===== src/rtl/des_pkg.sv =====
// Shared DES constants: half/expansion widths, S-box tables S1..S8 and the
// P permutation. Used by the pipelined f-function and the iterative round engine.
package des_pkg;

   localparam int DES_HALF_W = 32;
   localparam int DES_EXP_W  = 48;

   // SBOX[j][i]: box S(j+1), i = {row[1:0], col[3:0]} (row = {b5,b0}, col = b4..b1).
   localparam logic [3:0] SBOX [8][64] = '{
      '{ // S1
         4'd14, 4'd4,  4'd13, 4'd1,  4'd2,  4'd15, 4'd11, 4'd8,  4'd3,  4'd10, 4'd6,  4'd12, 4'd5,  4'd9,  4'd0,  4'd7,
         4'd0,  4'd15, 4'd7,  4'd4,  4'd14, 4'd2,  4'd13, 4'd1,  4'd10, 4'd6,  4'd12, 4'd11, 4'd9,  4'd5,  4'd3,  4'd8,
         4'd4,  4'd1,  4'd14, 4'd8,  4'd13, 4'd6,  4'd2,  4'd11, 4'd15, 4'd12, 4'd9,  4'd7,  4'd3,  4'd10, 4'd5,  4'd0,
         4'd15, 4'd12, 4'd8,  4'd2,  4'd4,  4'd9,  4'd1,  4'd7,  4'd5,  4'd11, 4'd3,  4'd14, 4'd10, 4'd0,  4'd6,  4'd13},
      '{ // S2
         4'd15, 4'd1,  4'd8,  4'd14, 4'd6,  4'd11, 4'd3,  4'd4,  4'd9,  4'd7,  4'd2,  4'd13, 4'd12, 4'd0,  4'd5,  4'd10,
         4'd3,  4'd13, 4'd4,  4'd7,  4'd15, 4'd2,  4'd8,  4'd14, 4'd12, 4'd0,  4'd1,  4'd10, 4'd6,  4'd9,  4'd11, 4'd5,
         4'd0,  4'd14, 4'd7,  4'd11, 4'd10, 4'd4,  4'd13, 4'd1,  4'd5,  4'd8,  4'd12, 4'd6,  4'd9,  4'd3,  4'd2,  4'd15,
         4'd13, 4'd8,  4'd10, 4'd1,  4'd3,  4'd15, 4'd4,  4'd2,  4'd11, 4'd6,  4'd7,  4'd12, 4'd0,  4'd5,  4'd14, 4'd9},
      '{ // S3
         4'd10, 4'd0,  4'd9,  4'd14, 4'd6,  4'd3,  4'd15, 4'd5,  4'd1,  4'd13, 4'd12, 4'd7,  4'd11, 4'd4,  4'd2,  4'd8,
         4'd13, 4'd7,  4'd0,  4'd9,  4'd3,  4'd4,  4'd6,  4'd10, 4'd2,  4'd8,  4'd5,  4'd14, 4'd12, 4'd11, 4'd15, 4'd1,
         4'd13, 4'd6,  4'd4,  4'd9,  4'd8,  4'd15, 4'd3,  4'd0,  4'd11, 4'd1,  4'd2,  4'd12, 4'd5,  4'd10, 4'd14, 4'd7,
         4'd1,  4'd10, 4'd13, 4'd0,  4'd6,  4'd9,  4'd8,  4'd7,  4'd4,  4'd15, 4'd14, 4'd3,  4'd11, 4'd5,  4'd2,  4'd12},
      '{ // S4
         4'd7,  4'd13, 4'd14, 4'd3,  4'd0,  4'd6,  4'd9,  4'd10, 4'd1,  4'd2,  4'd8,  4'd5,  4'd11, 4'd12, 4'd4,  4'd15,
         4'd13, 4'd8,  4'd11, 4'd5,  4'd6,  4'd15, 4'd0,  4'd3,  4'd4,  4'd7,  4'd2,  4'd12, 4'd1,  4'd10, 4'd14, 4'd9,
         4'd10, 4'd6,  4'd9,  4'd0,  4'd12, 4'd11, 4'd7,  4'd13, 4'd15, 4'd1,  4'd3,  4'd14, 4'd5,  4'd2,  4'd8,  4'd4,
         4'd3,  4'd15, 4'd0,  4'd6,  4'd10, 4'd1,  4'd13, 4'd8,  4'd9,  4'd4,  4'd5,  4'd11, 4'd12, 4'd7,  4'd2,  4'd14},
      '{ // S5
         4'd2,  4'd12, 4'd4,  4'd1,  4'd7,  4'd10, 4'd11, 4'd6,  4'd8,  4'd5,  4'd3,  4'd15, 4'd13, 4'd0,  4'd14, 4'd9,
         4'd14, 4'd11, 4'd2,  4'd12, 4'd4,  4'd7,  4'd13, 4'd1,  4'd5,  4'd0,  4'd15, 4'd10, 4'd3,  4'd9,  4'd8,  4'd6,
         4'd4,  4'd2,  4'd1,  4'd11, 4'd10, 4'd13, 4'd7,  4'd8,  4'd15, 4'd9,  4'd12, 4'd5,  4'd6,  4'd3,  4'd0,  4'd14,
         4'd11, 4'd8,  4'd12, 4'd7,  4'd1,  4'd14, 4'd2,  4'd13, 4'd6,  4'd15, 4'd0,  4'd9,  4'd10, 4'd4,  4'd5,  4'd3},
      '{ // S6
         4'd12, 4'd1,  4'd10, 4'd15, 4'd9,  4'd2,  4'd6,  4'd8,  4'd0,  4'd13, 4'd3,  4'd4,  4'd14, 4'd7,  4'd5,  4'd11,
         4'd10, 4'd15, 4'd4,  4'd2,  4'd7,  4'd12, 4'd9,  4'd5,  4'd6,  4'd1,  4'd13, 4'd14, 4'd0,  4'd11, 4'd3,  4'd8,
         4'd9,  4'd14, 4'd15, 4'd5,  4'd2,  4'd8,  4'd12, 4'd3,  4'd7,  4'd0,  4'd4,  4'd10, 4'd1,  4'd13, 4'd11, 4'd6,
         4'd4,  4'd3,  4'd2,  4'd12, 4'd9,  4'd5,  4'd15, 4'd10, 4'd11, 4'd14, 4'd1,  4'd7,  4'd6,  4'd0,  4'd8,  4'd13},
      '{ // S7
         4'd4,  4'd11, 4'd2,  4'd14, 4'd15, 4'd0,  4'd8,  4'd13, 4'd3,  4'd12, 4'd9,  4'd7,  4'd5,  4'd10, 4'd6,  4'd1,
         4'd13, 4'd0,  4'd11, 4'd7,  4'd4,  4'd9,  4'd1,  4'd10, 4'd14, 4'd3,  4'd5,  4'd12, 4'd2,  4'd15, 4'd8,  4'd6,
         4'd1,  4'd4,  4'd11, 4'd13, 4'd12, 4'd3,  4'd7,  4'd14, 4'd10, 4'd15, 4'd6,  4'd8,  4'd0,  4'd5,  4'd9,  4'd2,
         4'd6,  4'd11, 4'd13, 4'd8,  4'd1,  4'd4,  4'd10, 4'd7,  4'd9,  4'd5,  4'd0,  4'd15, 4'd14, 4'd2,  4'd3,  4'd12},
      '{ // S8
         4'd13, 4'd2,  4'd8,  4'd4,  4'd6,  4'd15, 4'd11, 4'd1,  4'd10, 4'd9,  4'd3,  4'd14, 4'd5,  4'd0,  4'd12, 4'd7,
         4'd1,  4'd15, 4'd13, 4'd8,  4'd10, 4'd3,  4'd7,  4'd4,  4'd12, 4'd5,  4'd6,  4'd11, 4'd0,  4'd14, 4'd9,  4'd2,
         4'd7,  4'd11, 4'd4,  4'd1,  4'd9,  4'd12, 4'd14, 4'd2,  4'd0,  4'd6,  4'd10, 4'd13, 4'd15, 4'd3,  4'd5,  4'd8,
         4'd2,  4'd1,  4'd14, 4'd7,  4'd4,  4'd10, 4'd8,  4'd13, 4'd15, 4'd12, 4'd9,  4'd0,  4'd3,  4'd5,  4'd6,  4'd11}
   };

   // P_TAB[k-1] = 1-based source bit (counted from MSB) for output bit k.
   localparam int P_TAB [32] = '{
      16, 7,  20, 21, 29, 12, 28, 17,
      1,  15, 23, 26, 5,  18, 31, 10,
      2,  8,  24, 14, 32, 27, 3,  9,
      19, 13, 30, 6,  22, 11, 4,  25
   };

   // Vector index (LSB = 0) of the S-output bit feeding P output position k (0-based from MSB).
   function automatic logic [4:0] p_src_idx(input int k);
      return 5'(DES_HALF_W - P_TAB[k]);
   endfunction

endpackage


===== src/rtl/des_sbox_p.sv =====
// Combinational DES S-box substitution (48 -> 32) followed by the P permutation.
module des_sbox_p
   import des_pkg::*;
(
   input  logic [DES_EXP_W-1:0]  x_i,
   output logic [DES_HALF_W-1:0] f_o
);

   logic [DES_HALF_W-1:0] s;

   // Eight 6->4 lookups; row = outer bits, column = inner four bits.
   always_comb begin
      s = '0;
      for (int j = 0; j < 8; j++) begin
         logic [5:0] b;
         b = x_i[47-6*j -: 6];
         s[31-4*j -: 4] = SBOX[j][{b[5], b[0], b[4:1]}];
      end
   end

   // Fixed bit permutation of the concatenated S-box outputs.
   always_comb begin
      f_o = '0;
      for (int k = 0; k < DES_HALF_W; k++) begin
         f_o[31-k] = s[p_src_idx(k)];
      end
   end

endmodule


===== src/rtl/des_f_pipe.sv =====
// Two-stage pipelined DES f-function: stage 1 registers E(R) ^ K,
// stage 2 registers P(S(.)). Valid/ready handshake with a bubble-free ready chain.
module des_f_pipe
   import des_pkg::*;
#(
   parameter int TAG_W = 4
) (
   input  logic                  clk,
   input  logic                  rst_n,
   input  logic                  in_valid,
   output logic                  in_ready,
   input  logic [DES_EXP_W-1:0]  in_expanded_R,
   input  logic [DES_EXP_W-1:0]  in_subkey,
   input  logic [TAG_W-1:0]      in_tag,
   output logic                  out_valid,
   input  logic                  out_ready,
   output logic [DES_HALF_W-1:0] out_f,
   output logic [TAG_W-1:0]      out_tag
);

   logic                  s1_valid_q, s1_valid_d;
   logic [DES_EXP_W-1:0]  s1_x_q,     s1_x_d;
   logic [TAG_W-1:0]      s1_tag_q,   s1_tag_d;
   logic                  out_valid_q, out_valid_d;
   logic [DES_HALF_W-1:0] out_f_q,    out_f_d;
   logic [TAG_W-1:0]      out_tag_q,  out_tag_d;
   logic                  s2_ready;
   logic [DES_HALF_W-1:0] sbox_f;

   des_sbox_p u_sbox_p (
      .x_i (s1_x_q),
      .f_o (sbox_f)
   );

   // Ready chain: a stage may load whenever it is empty or its contents move on this edge.
   always_comb begin
      s2_ready = !out_valid_q || out_ready;
      in_ready = !s1_valid_q || s2_ready;
   end

   // Stage 1 next state: valid follows in_valid when loading, payload only on a real transfer.
   always_comb begin
      s1_valid_d = s1_valid_q;
      s1_x_d     = s1_x_q;
      s1_tag_d   = s1_tag_q;
      if (in_ready) begin
         s1_valid_d = in_valid;
         if (in_valid) begin
            s1_x_d   = in_expanded_R ^ in_subkey;
            s1_tag_d = in_tag;
         end
      end
   end

   // Stage 2 next state: payload only changes when a valid word moves forward.
   always_comb begin
      out_valid_d = out_valid_q;
      out_f_d     = out_f_q;
      out_tag_d   = out_tag_q;
      if (s2_ready) begin
         out_valid_d = s1_valid_q;
         if (s1_valid_q) begin
            out_f_d   = sbox_f;
            out_tag_d = s1_tag_q;
         end
      end
   end

   // Pipeline registers; reset drops anything in flight.
   always_ff @(posedge clk or negedge rst_n) begin
      if (!rst_n) begin
         s1_valid_q  <= 1'b0;
         s1_x_q      <= '0;
         s1_tag_q    <= '0;
         out_valid_q <= 1'b0;
         out_f_q     <= '0;
         out_tag_q   <= '0;
      end else begin
         s1_valid_q  <= s1_valid_d;
         s1_x_q      <= s1_x_d;
         s1_tag_q    <= s1_tag_d;
         out_valid_q <= out_valid_d;
         out_f_q     <= out_f_d;
         out_tag_q   <= out_tag_d;
      end
   end

   assign out_valid = out_valid_q;
   assign out_f     = out_f_q;
   assign out_tag   = out_tag_q;

endmodule

===== config.mk =====
export PLATFORM = ihp-sg13g2
export DESIGN_NAME = des_f_pipe
export DESIGN_NICKNAME = d
export VERILOG_FILES = /design/src/rtl/des_pkg.sv /design/src/rtl/des_sbox_p.sv /design/src/rtl/des_f_pipe.sv
export SDC_FILE = /design/constraint.sdc
export NUM_CORES = 1
export LEC_CHECK = 0
export ABC_AREA = 1
export BUFFER_PORTS_ARGS = -buffer_cell sg13g2_buf_2
export CAP_MARGIN = 30
export CORE_MARGIN = 20
export CORE_UTILIZATION = 45
export DETAILED_ROUTE_END_ITERATION = 16
export PLACE_DENSITY = 0.66
export SLEW_MARGIN = 25
export SYNTH_ARGS = -nofsm -noshare
export SYNTH_HDL_FRONTEND = slang
export SYNTH_SLANG_ARGS = --single-unit
export TNS_END_PERCENT = 100

===== constraint.sdc =====
create_clock -name clk -period 2.4 [get_ports clk]
set_input_delay 0 -clock clk [delete_from_list [all_inputs] [get_ports clk]]
set_output_delay 0 -clock clk [all_outputs]
set_load 0.02 [all_outputs]

==> metrics.yaml, run 1 <==
grt_antenna_before_repair: 0
cap_violations: 0
wire_per_inst_um: 20.83
worstMarginPinSlew_ps: 266.9
synth.avg_cell_area_sq_um: 11.93
slew_headroom: 0.8936
rsz0062_at_grt: "no"
drive_above_1_share: 0.1471
ctsResizeCount: 0
grt_pass1_wl_mm: 46.48
dr.pass1.iters: 5
final_nets: 1480
cts_sinks: 90
crit_chain: "nand3_1, nand2_1, buf_2, buf_2, buf_1, buf_1, nand2_1, o21ai_1"
power.total_w: 0.006547
antenna_left: 0
worst-path-buf-inv: 4
start_util: 0.4672
status: "complete, but fails checks"
cp.arrival_ps: 1590
wirelength_mm: 28.74
nWellTaps: 0
violations: "max-fanout violations"
yosysWarningCount: 1
io_pins: 142
ir_drop_v: 0.007444
cp_slowest_cell: "dfrbpq_1"
ctsRootBufferMaster: "buf_8"
rows: 44
hp-class: "primary input to flip-flop"
core_area_sq_um: 28580
skew_ps: 8.226
clk_pin_slew_worst_paths_ps: 30
syn_inst: 1119
power.leakage_nw: 863.5
worstPathMaxFanout: 8
clkLatencyLatePin_ps: 300
grt_max_degree: 17
ys_top_cells_by_count: "nand2_1 (322), nor2_1 (121), o21ai_1 (113), a21oi_1 (105), dfrbpq_1 (90)"
yosysSeqAreaShare: 0.3302
num_antenna_cells: 0
grtUsagemetal3: 0.1349
period_share: 0.5944
syn_area_sq_um: 13350
synth-seq-cells: 90
drc: 0
area_growth_pct: 24.81
die_h_um: 212.3
clock.fmax_mhz: 701.0
start_kind: "flip-flop"
worstPathRequired_ps: 2560
grt_pass1_vias: 7794
cp_top_family: "buffers and inverters"
die_w_um: 212.3
cts_buffers: 17
vias: 7713
syn_nets: 1223
post-cts-setup-buffers: 0
crit_path_max_incr_delay_ps: 190
post-synth-top-count-cell: "nand2_1"
synth.top_cell.area_share: 0.3302
drv_fanout: 1
drv_slew: 0
crit_type: "flip-flop to flip-flop"
yosysTopAreaCell: "dfrbpq_1"
cts_tree: "done"
cts_buffer_depth: 2
grt.total_usage: 0.08617
finalWeightedCongestion: 0.5420
drt_iter0_drc: 445
finalSetupTns_ps: 0
finalSetupViolCount: 0
period_needed_ps: 1427
numPortBuffers: 141
postSynth.topFlopCell: "dfrbpq_1"
die_area_sq_um: 45050
power.density_nw_per_um2: 392.9
cts_max_level: 4
grt_remaining_overflow: 0
grt_use_metal2: 0.2161
grt_use_metal4: 0.003158
vias_per_cell: 5.589
dp.final_hpwl_mm: 21.76
endpoint_kind: "flip-flop"
synth_cell_types: 29
grt_busiest_layer: "Metal2"
fillers: 1578
finalHoldViolCount: 0
synthTopCellsByArea: "dfrbpq_1 (33%), nand2_1 (18%), o21ai_1 (7.7%)"
[cell families after synthesis]
family | Yosys count | share of synthesized area
XOR/XNOR | 60 | 0.06523
AND/OR/NAND/NOR | 590 | 0.3464
AO/OA/AOI/OAI | 224 | 0.1537
buffers and inverters | 155 | 0.1045
flip-flops | 90 | 0.3302
[path summary, 6_finish.rpt]
path	endpoint	cells past startpoint	slack, ps	startpoint
setup / recovery	s1_x_q[15]	8	970	out_valid
hold reg to reg	out_f[2]	2	290	out_f[2]
min in group asynchronous	out_f[15]	2	330	rst_n
max in group asynchronous	s1_x_q[7]	5	1340	rst_n
hold / removal	s1_tag_q[3]	3	20	in_valid
setup reg to reg	s1_x_q[15]	8	970	out_valid
[area by class of cell]
cell class                      instances  area, sq um  area share
Multi-Input combinational cell        874         7548      0.4529
Sequential cell                        90         4409      0.2646
Clock inverter                          6        32.66    0.001960
Timing Repair Buffer                  306         3406      0.2044
Clock buffer                           17        749.3     0.04496
Inverter                               87        520.7     0.03125
[metal layers]
metal	vias to the layer above	wire (um)
Metal5	-	0
Metal4	0	791
Metal3	125	12490
Metal2	3416	15460
Metal1	4172	-
[metrics by stage]
stage / cell area (sq um) / hold WS, ps / setup slack, ps / util / cells
3_5_place_dp: 14220 / 178.7 / 1035 / 0.4975 / 1255
6_report: 16670 / 15.92 / 973.4 / 0.5831 / 1380
5_1_grt: 16670 / 28.51 / 849.5 / 0.5831 / 1380
3_3_place_gp: 14220 / 178.3 / 1136 / 0.4975 / 1255
4_1_cts: 16670 / 2.754 / 1019 / 0.5831 / 1380
2_1_floorplan: 13350 / 97.01 / 1338 / - / 1119
[flip-flops by register name (all words and copies together) (netlist names)]
signal	flops
s1_x_q	48
out_f	32
out_tag	4
s1_tag_q	4
out_valid	1
s1_valid_q	1
[tightest hold or removal path, delay by kind of cell]
kind	cells	cell delay (ps)
AOI/OAI and AO/OA	1	90
buffers and inverters	1	60
and+or+nand+nor	1	130
[layout by cell type (no fill, tap or decap)]
cell type and n:
inv_1 75, nand3b_1 5, nand2b_1 10, nand2_2 18, nor3_1 9, buf_1 61, inv_2 14, a21oi_1 105
xnor2_1 59, nand4_1 3, nor2_2 6, buf_2 143, nor2_1 121, nand3_1 83, nand2_1 322, xor2_1 1
o21ai_1 113, inv_4 4, dfrbpq_1 90, nor4_1 1, a21oi_2 1, dlygate4sd3_1 102, a21o_1 3, nor2b_1 9
and2_1 1, buf_16 16, a22oi_1 2, and3_1 2, buf_8 1
[power by group]
group          switching, W  total, W  internal (W)
combinational       0.00132   0.00223      0.000913
sequential         0.000254   0.00283       0.00258
clock              0.000478   0.00148       0.00101
total               0.00205   0.00655       0.00450
[repair_timing]
item / 4_1_cts / 5_1_grt
setup endpoints to repair: 0 / 0
hold buffers: 102 / 0
hold endpoints to repair: 58 / 0
Power figures use the tool's default switching activity.
==> run 2: changes to the inputs <==
==> constraint.sdc (replaced) <==
create_clock -name clk -period 1.5 [get_ports clk]
set_input_delay 0 -clock clk [delete_from_list [all_inputs] [get_ports clk]]
set_output_delay 0 -clock clk [all_outputs]
set_load 0.02 [all_outputs]
==> run 2 against run 1 <==
Against the previous run: the run still ends with max-fanout violations unresolved; cell area grew 0.18%; clock-buffer cell count is the same; critical path depth shrank 2; sequential power grew 60%; via count grew 2.0%; register-to-register slack lost 760 ps; critical endpoint is now s1_x_q[20]; final cell count grew 0.29%; wire length grew 2.6%; clock skew shrank 3.3 ps; largest cell class unchanged; setup slack lost 760 ps; core utilization grew 0.11 points; total power grew 61%.
==> metrics.yaml, run 2 (synthesis results as in run 1) <==
pwr-share-clk: 0.226  # was 0.227
fillers: 1652  # was 1578
vias: 7865  # was 7713
ctsRootBufferMaster: "buf_8"  # unchanged
io_pins: 142  # unchanged
endpoint_kind: "flip-flop"  # unchanged
crit_path_max_incr_delay_ps: 240  # was 190 ps
layout_commonest_cell: "nand2_1"  # unchanged
grt_remaining_overflow: 0  # unchanged
multiInputGateArea_sq_um: 7548  # unchanged
status: "complete, but fails checks"  # unchanged
power.switching_w: 0.003318  # was 0.002049 W
grt.total_usage: 0.08682  # was 0.08617
wire_per_inst_um: 21.31  # was 20.83 um
start_kind: "flip-flop"  # unchanged
period_needed_ps: 1284  # was 1427 ps
grt_max_degree: 17  # unchanged
combPwrFrac: 0.342  # was 0.341
grt_antenna_before_repair: 0  # unchanged
drv_fanout: 1  # unchanged
cp.arrival_ps: 1450  # was 1590 ps
cts_sinks: 90  # unchanged
cts_tree: "done"  # unchanged
skew_ps: 4.965  # was 8.226 ps
finalHoldViolCount: 0  # unchanged
numPortBuffers: 141  # unchanged
place_ws_ps: 187.0  # was 1035 ps
die_w_um: 212.3  # unchanged
power.density_nw_per_um2: 630.0  # was 392.9 nW/um^2
nWellTaps: 0  # unchanged
drv_slew: 0  # unchanged
vias_per_cell: 5.683  # was 5.589
clock.fmax_mhz: 779.0  # was 701.0 MHz
regArea_sq_um: 4409  # unchanged
die_h_um: 212.3  # unchanged
hp-class: "primary input to flip-flop"  # unchanged
slew_headroom: 0.8836  # was 0.8936
fin_hold_ws_ps: 191.1  # was 15.92 ps
violations: "max-fanout violations"  # unchanged
num_antenna_cells: 0  # unchanged
antenna_left: 0  # unchanged
dr.pass1.iters: 5  # unchanged
finalSetupTns_ps: 0  # unchanged
area_growth_pct: 25.04  # was 24.81%
worstPathMaxFanout: 8  # unchanged
crit_type: "flip-flop to flip-flop"  # unchanged
rsz0062_at_grt: "no"  # unchanged
power.leakage_nw: 844.6  # was 863.5 nW
cap_violations: 0  # unchanged
wirelength_mm: 29.49  # was 28.74 mm
worstMarginPinSlew_ps: 292.0  # was 266.9 ps
final_util: 0.5842  # was 0.5831
rows: 44  # unchanged
drive_above_1_share: 0.1474  # was 0.1471
top_register: "s1_x_q"  # unchanged
grt_pass1_wl_mm: 46.99  # was 46.48 mm
clkLatencyLatePin_ps: 300  # about the same
die_area_sq_um: 45050  # unchanged
ir_drop_v: 0.03652  # was 0.007444 V
clk_pin_slew_worst_paths_ps: 30  # about the same
drc: 0  # unchanged
dp.final_hpwl_mm: 22.35  # was 21.76 mm
worstPathRequired_ps: 1670  # was 2560 ps
final_nets: 1484  # was 1480
swShare: 0.3154  # was 0.3130
start_util: 0.4672  # unchanged
finalWeightedCongestion: 0.5436  # was 0.5420
crit_chain: "nand3_1, nand2_1, buf_1, buf_1, nand2_1, o21ai_1"  # was nand3_1, nand2_1, buf_2, buf_2, buf_1, buf_1, nand2_1, o21ai_1
drt_iter0_drc: 461  # was 445
finalSetupViolCount: 0  # unchanged
cts_buffer_depth: 2  # unchanged
cp_slowest_cell: "nand2_1"  # was dfrbpq_1
final_cell_mix: "nand2_1 (322), buf_2 (144), nor2_1 (121)"  # was nand2_1 (322), buf_2 (143), nor2_1 (121)
period_share: 0.8558  # was 0.5944
largest_reg_flops: 48  # unchanged
intPower_w: 0.007200  # was 0.004497 W
cts_max_level: 4  # unchanged
setup_slack_ps: 216.3  # was 973.4 ps
core_area_sq_um: 28580  # unchanged
grt_pass1_vias: 7895  # was 7794
p_seq_frac: 0.432  # was 0.433
cts_buffers: 17  # unchanged
## run 2: power groups by stage
stage          Sequential (W)  Clock [W]  Combinational (W)
6_report              0.00454    0.00238            0.00360
5_1_grt               0.00462    0.00252            0.00401
4_1_cts               0.00455    0.00243            0.00358
3_5_place_dp          0.00457          0            0.00334
3_3_place_gp          0.00456          0            0.00334
2_1_floorplan         0.00458          0            0.00242
## run 2: path summary, 6_finish.rpt
kind | to | startpoint | cells after the start | slack (ps)
max reg2reg | s1_x_q[20] | out_valid | 6 | 220
min reg2reg | out_f[15] | out_f[15] | 2 | 290
min | s1_tag_q[1] | in_valid | 4 | 190
max in group asynchronous | out_f[2] | rst_n | 4 | 690
max | s1_x_q[20] | out_valid | 6 | 220
min in group asynchronous | s1_x_q[3] | rst_n | 2 | 320
## run 2: area by class of cell
cell class | instances | share of cell area
inverters | 87 | 0.03119
flip-flops and latches | 90 | 0.2641
clock buffers | 17 | 0.04488
repair buffers | 310 | 0.2058
clock inverters | 6 | 0.001956
multi-input cells | 874 | 0.4521
## run 2: worst max-delay path: cells and delay by family, from the launching register on
kind | cells | cell delay [ps]
AOI/OAI and AO/OA | 1 | 50
DFF | 1 | 200
buffers and inverters | 2 | 410
and+or+nand+nor | 3 | 500
## run 2: stage by stage
step                instances  instance area [sq um]  power [W]
global route             1384                  16700    0.01115
global placement         1259                  14250   0.007898
finish                   1384                  16700    0.01052
floorplan                1119                  13350   0.007003
CTS                      1384                  16700    0.01056
detailed placement       1259                  14250   0.007908
## run 2: per-layer routing
layer   GRT usage  routed length [um]  up-vias
Metal4          0                 943        2
Metal1          -                   -     4173
Metal5          0                   0        -
Metal2     0.2228               15830     3504
Metal3     0.1344               12720      186
## run 2: what timing repair did
action                                  in CTS  in global routing
gates resized for setup                      0                  0
hold endpoints to repair                    57                  0
hold buffers                               102                  0
setup buffers                                0                  0
endpoints found under the setup margin       0                  0
